<file path="src/rtl/cache_miss_controller.sv">
// Read sequencer between a CPU requester, a direct-mapped block cache and main memory.
// Hits return the cached word; misses fetch the 4-word block, fill the cache, then respond.
module cache_miss_controller #(
  parameter int WORD     = 32,
  parameter int ADDRESSL = 12,
  parameter int TAG      = 3,
  parameter int BLOCKL   = 4,
  parameter int CNTW     = 16,
  localparam int AW      = ADDRESSL + TAG
) (
  input  logic                   clk,
  input  logic                   rst,
  input  logic                   cpu_req,
  input  logic [AW-1:0]          cpu_addr,
  output logic                   cpu_ready,
  output logic [WORD-1:0]        cpu_data,
  output logic                   busy,
  output logic [AW-1:0]          cache_addr,
  output logic                   cRead,
  input  logic                   hit,
  input  logic [WORD-1:0]        cache_data,
  output logic                   cWrite,
  output logic [AW-1:0]          adr0,
  output logic [AW-1:0]          adr1,
  output logic [AW-1:0]          adr2,
  output logic [AW-1:0]          adr3,
  output logic [BLOCKL*WORD-1:0] block_data,
  output logic                   mem_read,
  output logic [AW-1:0]          mem_addr,
  input  logic                   mem_ready,
  input  logic [BLOCKL*WORD-1:0] mem_data,
  output logic [CNTW-1:0]        hit_count,
  output logic [CNTW-1:0]        miss_count
);

  typedef enum logic [2:0] {IDLE, LOOKUP, MEM_WAIT, FILL, RESP} stateT;

  stateT                   state;
  logic [AW-1:0]           addrQ;
  logic [BLOCKL*WORD-1:0]  blockQ;
  logic [WORD-1:0]         memWords [BLOCKL];

  genvar gi;
  generate
    for (gi = 0; gi < BLOCKL; gi++) begin : gMemWords
      assign memWords[gi] = mem_data[gi*WORD +: WORD];
    end
  endgenerate

  assign cache_addr = addrQ;
  assign adr0       = {addrQ[AW-1:2], 2'd0};
  assign adr1       = {addrQ[AW-1:2], 2'd1};
  assign adr2       = {addrQ[AW-1:2], 2'd2};
  assign adr3       = {addrQ[AW-1:2], 2'd3};
  assign mem_addr   = {addrQ[AW-1:2], 2'd0};
  assign block_data = blockQ;

  // Strobes are registered alongside the next state, so each one is a pure
  // function of the state being entered.
  always_ff @(posedge clk) begin
    if (rst) begin
      state      <= IDLE;
      addrQ      <= '0;
      blockQ     <= '0;
      cpu_data   <= '0;
      hit_count  <= '0;
      miss_count <= '0;
      cpu_ready  <= 1'b0;
      cRead      <= 1'b0;
      cWrite     <= 1'b0;
      mem_read   <= 1'b0;
      busy       <= 1'b0;
    end else begin
      cpu_ready <= 1'b0;
      cRead     <= 1'b0;
      cWrite    <= 1'b0;
      mem_read  <= 1'b0;
      busy      <= 1'b1;
      case (state)
        IDLE: begin
          if (cpu_req) begin
            addrQ <= cpu_addr;
            state <= LOOKUP;
            cRead <= 1'b1;
          end else begin
            busy <= 1'b0;
          end
        end
        LOOKUP: begin
          if (hit) begin
            cpu_data  <= cache_data;
            if (hit_count != '1) hit_count <= hit_count + 1'b1;
            state     <= RESP;
            cpu_ready <= 1'b1;
          end else begin
            if (miss_count != '1) miss_count <= miss_count + 1'b1;
            state    <= MEM_WAIT;
            mem_read <= 1'b1;
          end
        end
        MEM_WAIT: begin
          if (mem_ready) begin
            blockQ   <= mem_data;
            cpu_data <= memWords[addrQ[1:0]];
            state    <= FILL;
            cWrite   <= 1'b1;
          end else begin
            mem_read <= 1'b1;
          end
        end
        FILL: begin
          state     <= RESP;
          cpu_ready <= 1'b1;
        end
        RESP: begin
          state <= IDLE;
          busy  <= 1'b0;
        end
        default: begin
          state <= IDLE;
          busy  <= 1'b0;
        end
      endcase
    end
  end

endmodule
</file>
<file path="config.mk">
export PLATFORM = asap7
export DESIGN_NAME = cache_miss_controller
export DESIGN_NICKNAME = d
export VERILOG_FILES = /design/src/rtl/cache_miss_controller.sv
export SDC_FILE = /design/constraint.sdc
export NUM_CORES = 1
export LEC_CHECK = 0
export ABC_AREA = 1
export ABC_CLOCK_PERIOD_IN_PS = 550
export BUFFER_PORTS_ARGS = -buffer_cell BUFx2_ASAP7_75t_R
export CAP_MARGIN = 20
export CORE_ASPECT_RATIO = 1.25
export CORE_MARGIN = 1
export CORE_UTILIZATION = 56
export CORNER = BC
export DETAILED_ROUTE_END_ITERATION = 10
export PLACE_DENSITY_LB_ADDON = 0.3
export SLEW_MARGIN = 20
export SYNTH_ARGS = -nofsm -noshare
export SYNTH_HDL_FRONTEND = slang
export SYNTH_SLANG_ARGS = --single-unit
</file>
<file path="constraint.sdc">
# times in ps, capacitances in fF
create_clock -name clk -period 550 [get_ports clk]
set_clock_uncertainty 20 [all_clocks]
set_input_delay 137.5 -clock clk [delete_from_list [all_inputs] [get_ports clk]]
set_output_delay 137.5 -clock clk [all_outputs]
set_load 10 [all_outputs]
</file>
==> results of run 1 <==
==> power by group through the flow <==
stage / Clock, mW / Combinational [mW] / Sequential [mW]
after floorplan: 0 / 0.380 / 0.656
after global placement: 0 / 0.459 / 0.659
after detailed placement: 0 / 0.461 / 0.659
after CTS: 0.470 / 0.462 / 0.641
after global routing: 0.488 / 0.476 / 0.641
final: 0.468 / 0.463 / 0.640
==> layout make-up <==
type                            count  area (sq um)
Fill cell                        1671          98.9
Multi-Input combinational cell    815          83.5
Sequential cell                   215          62.7
Timing Repair Buffer              470          34.6
Inverter                          295          13.1
Clock buffer                       45          5.92
Tap cell                          144          4.20
Tie cell                           10         0.437
==> cells by family (layout without fill, tap and decap cells) <==
family	after synthesis	in the layout	synth area share, %
compound gates	561	561	34.4
xor+xnor	8	8	0.747
buf+inv	464	810	14.9
flops	215	215	36.5
other cells	2	10	0.0509
simple gates	246	246	13.4
==> cell usage in the layout (no fill, tap or decap), drive strengths merged <==
cell and n:
AND2 47, AND3 8, AND4 2, AO21 69
AOI21 84, BUF 515, DFFHQN 215, INV 295
NAND2 123, NAND3 7, NOR2 51, NOR3 6
OA21 293, OA211 1, OAI21 114, OR2 1
OR4 1, TIEHI 4, TIELO 6, XOR2 8
==> worst max-delay path, stage by stage (launching register included) <==
cell and delay, ps:
DFFHQNx1 56, NAND3x2 48, BUFx3 45, NOR2x2 19, BUFx6f 30, OA21x2 41
OA21x2 13
==> sequential cells by signal, summed over array words and instances (netlist names) <==
signal	flops
cWrite	1
mem_read	1
busy	1
block_data	128
cRead	1
cpu_data	32
cpu_ready	1
hit_count	16
state	3
miss_count	16
cache_addr	15
==> worst max-delay path by stage <==
stage,from,endpoint,slack (ps),cells past startpoint
after floorplan,hit,cpu_data[0],258,7
after global placement,hit,cpu_data[9],141,7
after detailed placement,hit,cpu_data[11],137,7
after CTS,cache_addr[1],cache_addr[1],181,3
after global routing,state[0],block_data[49],176,6
final,state[2],block_data[23],189,6
==> layer usage <==
metal / track usage [%] / vias up / part of all wire, %
M7: 0 / - / 0
M6: 0 / 0 / 0
M5: 5.54 / 0 / 7.0
M4: 5.41 / 325 / 14
M3: 27.3 / 1126 / 45
M2: 30.8 / 7321 / 33
M1: - / 5288 / -
==> results.md, run 1 <==
* Cells after synthesis at between 1000 and 1500
* Clock Root Buffer: BUFx4
* WL M3 at around 2100 microns
* Global-route wire length before repair at 6800 microns
* Comb power frac at just under 30%
* Internal Power at 1.03 mW
* Power, Total at 1.57 mW
* Grt total ovfl at 0
* Chip height at 21.6 microns
* Worst VDD drop at 4240 uV
* Std cell rows at 72
* # hold bufs at CTS at 0
* Starting Density at 56.6%
* Arr. time, crit path at 406 ps
* Max Slew Vio Count at 0
* Post-placement cell area at 199 sq um
* Nets at between 2000 and 2500
* Vias in the first global route at 13000
* Cts repair resizes at 0
* Largest net degree at the start of global routing at 131
* Via Count at 14100
* Vias per cell at 7.05
* Syn avg cell area at 0.115 sq um
* PnR worst setup slack at 189 ps
* Slew margin rel. at 22.7%
* Setup Buffers After CTS at 0
* Placed Cells at 1949
* Final period utilization at 65.7%
* M2 WL at 1530 microns
* All-Layer GR Usage at 14.0%
* Worst setup SP type: flop
* Worst Max-Slew Pin Slew at around 250 ps
* Num ports at 467
* P&R area growth vs syn at 19.0%
* Antenna viol nets, final at 0
* Antenna diodes at 0
* Largest fanout on the critical path at 130
* Clock latency on the worst-skew pair at 72 ps
* Mapped Area at 172 sq um
* Required time worst endpoint at roughly 600 ps
* CTS clk-pin slew, worst paths at 13 ps
* Static Leakage at 134 nW
* Hold endpoint: hit_count[10]
* Reg2Reg Depth at 6
* Die width at 17.7 microns
* Hold Crit Class: flop to flop
* Switching power at 0.544 mW
* Clk network pwr share at 29.8%
* Drt drc at 0
* Period minus WS final at 361 ps
* CP endpoint kind: flop
* Hold depth at 1
* Max-cap violations at 0
* Ys flop type: DFFHQNx1
* Unrepaired setup endpoints after global routing: no
* Top post-synthesis cells by area: DFFHQNx1 (36%), OA21x2 (17%), OAI21x1 (7.7%), INVx1 (7.4%), BUFx2 (6.7%)
* Worst reg2reg endpoint: block_data[23]
* Hold_ws at 19.6 ps
* Setup violators final at 0
* Reg power frac at 40.8%
* Routed M4 length at 664 microns
* Top-area cell type share of the netlist area at 36.5%
* Crit Path Class: flop to flop
* DRT iter0 DRCs at 173
* CTS tree: built
* YS warnings at 1
* # H-tree levels at 1
* DP HPWL at 3430 microns
* FF+latch count, synth at 215
* Clock Path Buffers at 3
* Switch share at 34.6%
* Final setup TNS at 0 ps
* Area leader, netlist: DFFHQNx1
* 1st-pass router iterations at 4
* Aggregate routed wire length at 4610 microns
* Most common library cells after synthesis: OA21x2 (293), INVx1 (291), DFFHQNx1 (215)
* Share of layout cells above drive strength 1 at 47.6%
* Final Util at 67.4%
* Fin area at between 200 and 250 sq um
* Seq/Total Area, Yosys at 36.5%
* Pwr dens at 7680 nW/um^2
* Core ar. at 303 sq um
* Hold Crit Start: hit_count[10]
* CTS Buf Count at 25
* Routability Congestion at approximately 0.63
* Clk sink count at 215
* Non-Filler Instances at about 2000
* Outcome: completed
* Final Hold Fails at 0
* Reg-to-reg startpoint: state[2]
* Synth async-reset ratio at 0%
* DR WL/cell at 2.31 microns
* Worst setup slack after placement at 137 ps
* Synth cell types at 27
* Dominant cell by count in the synthesized netlist: OA21x2
* Port buffer count at 456
* Fmax at roughly 2800 MHz
* Die area at approximately 380 sq um
* Setup slack, reg-to-reg at 189 ps
Note: power is estimated with default switching activity, not from simulation.
==> inputs of run 2 (changes only) <==
--- a/config.mk
+++ b/config.mk
@@ -6,12 +6,12 @@
 export NUM_CORES = 1
 export LEC_CHECK = 0
 export ABC_AREA = 1
-export ABC_CLOCK_PERIOD_IN_PS = 550
+export ABC_CLOCK_PERIOD_IN_PS = 340
 export BUFFER_PORTS_ARGS = -buffer_cell BUFx2_ASAP7_75t_R
 export CAP_MARGIN = 20
 export CORE_ASPECT_RATIO = 1.25
 export CORE_MARGIN = 1
-export CORE_UTILIZATION = 56
+export CORE_UTILIZATION = 52
 export CORNER = BC
 export DETAILED_ROUTE_END_ITERATION = 10
 export PLACE_DENSITY_LB_ADDON = 0.3
==> constraint.sdc (replaced) <==
# times in ps, capacitances in fF
create_clock -name clk -period 340 [get_ports clk]
set_clock_uncertainty 20 [all_clocks]
set_input_delay 85 -clock clk [delete_from_list [all_inputs] [get_ports clk]]
set_output_delay 85 -clock clk [all_outputs]
set_load 10 [all_outputs]
==> run 2 against run 1 <==
  * Clock power increased by 66%
  * Global-route usage decreased by 0.26 points
  * Design area increased by 0.78%
  * Power increased by 64%
  * Hold slack got worse by 13 ps
  * Critical path type is now flop to primary output
==> results.md, run 2 (synthesis results as in run 1) <==
* All-Layer GR Usage at 13.8% (-0.26 points)
* Clock Path Buffers at 3 (unchanged)
* Pwr dens at 12500 nW/um^2 (+62%)
* Largest fanout on the critical path at 26 (-80%)
* CTS tree: built
* Clk sink count at 215 (unchanged)
* Cts repair resizes at 0 (unchanged)
* Fill cells at 1852 (+11%)
* Vias in the first global route at 13000 (-0.13%)
* Port buffer count at 456 (unchanged)
* Crit Path Class: flop to primary output
* DP HPWL at 3690 microns (+7.5%)
* Required time worst endpoint at 235 ps (-360 ps)
* Max Slew Vio Count at 0 (unchanged)
* Most common cell after layout, fill and taps aside: BUFx2
* CTS clk-pin slew, worst paths at 13 ps (about the same)
* Drt drc at 0 (unchanged)
* Period minus WS final at ~300 ps
* Unrepaired setup endpoints after global routing: no
* CP endpoint kind: primary output
* Share of layout cells above drive strength 1 at 47.8% (+0.17 points)
* Fmax at 3330 MHz
* Die width at 18.3 microns (+3.4%)
* # hold bufs at CTS at 0 (unchanged)
* Clock latency on the worst-skew pair at 73 ps (about the same)
* Most frequent cells in the layout: BUFx2 (466), OA21x2 (293), INVx1 (288)
* Std cell rows at 74 (+2.8%)
* Final period utilization at 88.2%
* Routed M4 length at 633 microns (-4.7%)
* Global-route wire length before repair at 7210 microns (+6.1%)
* Die area at 408 sq um (+6.9%)
* CTS Buf Count at 25 (unchanged)
* Setup violators final at 0 (unchanged)
* Final Hold Fails at 0 (unchanged)
* Chip height at 22.3 microns (+3.4%)
* Arr. time, crit path at 195 ps (-211 ps)
* Grt total ovfl at 0 (unchanged)
* Reg-to-reg startpoint: state[1]
* Largest register FFs at 128 (unchanged)
* Num ports at 467 (unchanged)
* Worst Max-Slew Pin Slew at 188 ps (-59.6 ps)
* Worst setup SP type: flop
* Nets at 2021 (+0.45%)
* Starting Density at 53.1% (-3.6 points)
* Slew margin rel. at 41.3% (+19 points)
* Top Layer Used: M5
* Via Count at 14000 (-0.46%)
* Aggregate routed wire length at 4840 microns (+5.1%)
* Max-cap violations at 0 (unchanged)
* Outcome: completed
* Crit-path cells: INVx2, BUFx2
* DR WL/cell at 2.42 microns (+4.6%)
* Vias per cell at 6.98 (-0.95%)
* Setup Buffers After CTS at 0 (unchanged)
* WL M3 at 2220 microns (+6.6%)
* Core ar. at 324 sq um (+6.7%)
* Final setup TNS at 0 ps (unchanged)
* DRT iter0 DRCs at 150 (-13%)
* Static Leakage at 136 nW (+1.5%)
* Hold_ws at 6.77 ps (-12.8 ps)
* Worst VDD drop at 6140 uV (+45%)
* Slowest CP cell: DFFHQNx2
* Clock Root Buffer: BUFx4
* Worst reg2reg endpoint: cpu_data[27]
* Hold Crit Class: input pin to flop
* P&R area growth vs syn at 19.9%
* Antenna viol nets, final at 0 (unchanged)
* Setup slack, reg-to-reg at 81 ps (-107 ps)
* Antenna diodes at 0 (unchanged)
* Largest net degree at the start of global routing at 79 (-40%)
* Worst setup startpoint: cache_addr[0]
* Routability Congestion at 0.588 (-6.2%)
* Critical path endpoint: cache_addr[0]
* 1st-pass router iterations at 5 (+1)
* # H-tree levels at 1 (unchanged)
* Reg2Reg Depth at 8 (+2)
* M2 WL at 1640 microns (+7.2%)
* CP max stage delay at 44 ps (-12 ps)
[run 2: cell types whose count changed in the layout (fill, tap and decap cells not counted), sizes merged]
cell	before	now
BUF	515	521
[run 2: report_power, final]
group | switching, mW | internal (mW)
combinational | 0.524 | 0.233
clock | 0.346 | 0.432
sequential | 0.0140 | 1.02
total | 0.884 | 1.68
[run 2: critical path: cells and delay by family, from the launching register on]
| family | cells | cell delay, ps |
|---|---|---|
| buf+inv | 2 | 71 |
| flops | 1 | 44 |
[run 2: final cells by class]
class | count | area [sq um] | share of cell area (%)
Inverter | 295 | 13.1 | 6.34
Multi-Input combinational cell | 815 | 83.5 | 40.5
Clock buffer | 42 | 6.02 | 2.92
Tie cell | 10 | 0.437 | 0.212
Sequential cell | 215 | 62.7 | 30.4
Timing Repair Buffer | 479 | 36.0 | 17.5
Tap cell | 148 | 4.32 | 2.09
[run 2: how the worst min path moves through the flow]
stage | from | cells past startpoint | slack [ps] | to
after floorplan | miss_count[15] | 1 | 18 | miss_count[15]
after global placement | hit_count[13] | 1 | 19 | hit_count[13]
after detailed placement | hit_count[10] | 1 | 19 | hit_count[10]
after CTS | mem_data[46] | 2 | 4 | block_data[46]
after global routing | mem_data[47] | 2 | 1 | block_data[47]
final | mem_data[40] | 2 | 7 | block_data[40]
[run 2: per-stage QoR]
stage / total power [mW] / utilization [%] / instance area (sq um) / cells / setup slack, ps
global placement: 1.82 / 61.8 / 200 / 1962 / 63.7
finish: 2.57 / 63.7 / 206 / 2004 / 40.0
detailed placement: 1.82 / 61.8 / 200 / 1962 / 62.4
CTS: 2.57 / 63.7 / 206 / 2004 / 38.2
global route: 2.62 / 63.7 / 206 / 2004 / 31.0
floorplan: 1.68 / - / 172 / 1504 / 96.1
[run 2: layer usage]
metal | up-vias | track usage [%]
M1 | 5303 | -
M2 | 7320 | 28.8
M3 | 1072 | 27.1
M4 | 301 | 5.91
M5 | 0 | 5.85
M6 | 0 | 0
M7 | - | 0
==> inputs of run 3 (changes only) <==
--- a/config.mk
+++ b/config.mk
@@ -15,6 +15,7 @@
 export CORNER = BC
 export DETAILED_ROUTE_END_ITERATION = 10
 export PLACE_DENSITY_LB_ADDON = 0.3
+export REMOVE_ABC_BUFFERS = 1
 export SLEW_MARGIN = 20
 export SYNTH_ARGS = -nofsm -noshare
 export SYNTH_HDL_FRONTEND = slang
==> run 3 against run 2 <==
  * Design area about the same
  * Sequential share of layout area about the same
  * Global-route usage down 0.73 points
==> results.md, run 3 (synthesis results as in run 1) <==
* Slew margin rel. at 5.46% (-36 points)
* Routability Congestion at 0.569 (-3.1%)
* Final Hold Fails at 0 (unchanged)
* Hold_ws at 6.59 ps (-0.181 ps)
* Setup Buffers After CTS at 0 (unchanged)
* Most common cell after layout, fill and taps aside: BUFx2
* Largest fanout on the critical path at 96 (+270%)
* CTS Buf Count at 26 (+4.0%)
* Hold depth at 2 (unchanged)
* CTS clk-pin slew, worst paths at 12 ps (about the same)
* Most used cell, CP: OA21x2
* Worst Max-Slew Pin Slew at 303 ps (+115 ps)
* Vias in the first global route at 13400 (+2.9%)
* Die area at 408 sq um (unchanged)
* Routed M4 length at 607 microns (-4.1%)
* Starting Density at 53.1% (unchanged)
* # hold bufs at CTS at 0 (unchanged)
* P&R area growth vs syn at 19.9% (about the same)
* Fill cells at 1798 (-2.9%)
* Hold endpoint: block_data[49]
* Std cell rows at 74 (unchanged)
* Final setup TNS at 0 ps (unchanged)
* Fin area at 206 sq um (about the same)
* Antenna viol nets, final at 0 (unchanged)
* Period minus WS final at 307 ps (+7.26 ps)
* Clock Root Buffer: BUFx4
* Cts repair resizes at 0 (unchanged)
* Hold Crit Class: input pin to flop
* # H-tree levels at 1 (unchanged)
* Vias per cell at 6.84 (-2.1%)
* Aggregate routed wire length at 4550 microns (-6.1%)
* Setup slack, reg-to-reg at 33 ps (-49 ps)
* Crit Path Class: flop to flop
* CTS tree: built
* Max-cap violations at 0 (unchanged)
* Arr. time, crit path at 351 ps (+156 ps)
* DP HPWL at 3330 microns (-9.6%)
* Die width at 18.3 microns (unchanged)
* Via Count at 13700 (-2.0%)
* Nets at 2023 (+0.099%)
* Fmax at 3250 MHz (-2.4%)
* Clock Path Buffers at 3 (unchanged)
* Outcome: completed
* CP max stage delay at 44 ps (about the same)
* Most frequent cells in the layout: BUFx2 (464), OA21x2 (293), INVx1 (288)
* Post-placement cell area at 200 sq um (about the same)
* Unrepaired setup endpoints after global routing: no
* PnR worst setup slack at 32.7 ps (-7.26 ps)
* WL M3 at 2120 microns (-4.9%)
* Clk sink count at 215 (unchanged)
* Chip height at 22.3 microns (unchanged)
* Largest register FFs at 128 (unchanged)
* Reg2Reg Depth at 6 (-2)
* Port buffer count at 456 (unchanged)
* Slowest CP cell: DFFHQNx1
* Crit-path cells: INVx1, NAND3x2, NOR2x2, BUFx6f, OA21x2, OA21x2
* All-Layer GR Usage at 13.1% (-0.73 points)
* Static Leakage at 136 nW (about the same)
* Largest net degree at the start of global routing at 97 (+23%)
* Max Slew Vio Count at 0 (unchanged)
* CP endpoint kind: flop
* Non-Filler Instances at 2006 (+0.10%)
* Worst setup SP type: flop
* DRT iter0 DRCs at 250 (+67%)
* M2 WL at 1520 microns (-7.3%)
* Required time worst endpoint at 384 ps (+149 ps)
* Worst reg2reg endpoint: block_data[100]
* Share of layout cells above drive strength 1 at 47.8% (+0.056 points)
* DR WL/cell at 2.27 microns (-6.2%)
* 1st-pass router iterations at 4 (-1)
* Num ports at 467 (unchanged)
* Pwr dens at 12400 nW/um^2 (-0.54%)
* Power, Total at 2.55 mW (-0.58%)
* Worst VDD drop at 6720 uV (+9.5%)
* Global-route wire length before repair at 6920 microns (-4.0%)
* Final Util at 63.6% (about the same)
* Antenna diodes at 0 (unchanged)
* Grt total ovfl at 0 (unchanged)
* Final period utilization at 90.4% (+2.1 points)
* Worst setup slack after placement at 71.8 ps (+9.46 ps)
* Core ar. at 324 sq um (unchanged)
* Hold Crit Start: mem_data[49]
* Clock latency on the worst-skew pair at 74 ps (about the same)
* Drt drc at 0 (unchanged)
* Placed Cells at 1963 (+0.051%)
* Setup violators final at 0 (unchanged)
* Reg-to-reg startpoint: state[1]
[run 3: cell types whose count changed in the layout (fill, tap and decap cells not counted), sizes merged]
cell / previous run / this run
BUF: 521 / 522
INV: 295 / 296
[run 3: cell type report]
| class | count | area, sq um | share of cell area, % |
|---|---|---|---|
| multi-input combinational | 815 | 83.5 | 40.5 |
| sequential | 215 | 62.7 | 30.4 |
| timing repair buffer | 480 | 36.0 | 17.5 |
| inverter | 295 | 13.1 | 6.34 |
| clock buffer | 42 | 5.90 | 2.87 |
| tap | 148 | 4.32 | 2.10 |
| tie | 10 | 0.437 | 0.212 |
| clock inverter | 1 | 0.0729 | 0.0354 |
[run 3: worst max path at each step]
stage,startpoint,to,slack (ps),cells after the start
floorplan,state[1],block_data[0],-492,5
global placement,mem_ready,block_data[57],72,6
detailed placement,mem_ready,block_data[17],72,6
CTS,cache_addr[0],cache_addr[0],40,2
global route,cache_addr[0],cache_addr[0],35,2
finish,state[1],block_data[100],33,6
[run 3: power breakdown]
part	internal, mW	switching, mW
Sequential	1.02	0.0144
Clock	0.420	0.350
Combinational	0.231	0.518
[run 3: critical path: cells and delay by family, from the launching register on]
kind                   cells  cell delay (ps)
AO/OA/AOI/OAI              2               59
AND/OR/NAND/NOR            2               32
flip-flops                 1               44
buffers and inverters      2               46
[run 3: per-layer routing]
layer | share of wire [%] | up-vias | GRT usage (%)
M7 | 0 | - | 0
M2 | 34 | 7099 | 26.4
M4 | 13 | 302 | 6.27
M6 | 0 | 0 | 0
M3 | 47 | 1006 | 26.0
M1 | - | 5307 | -
M5 | 6.6 | 2 | 5.23
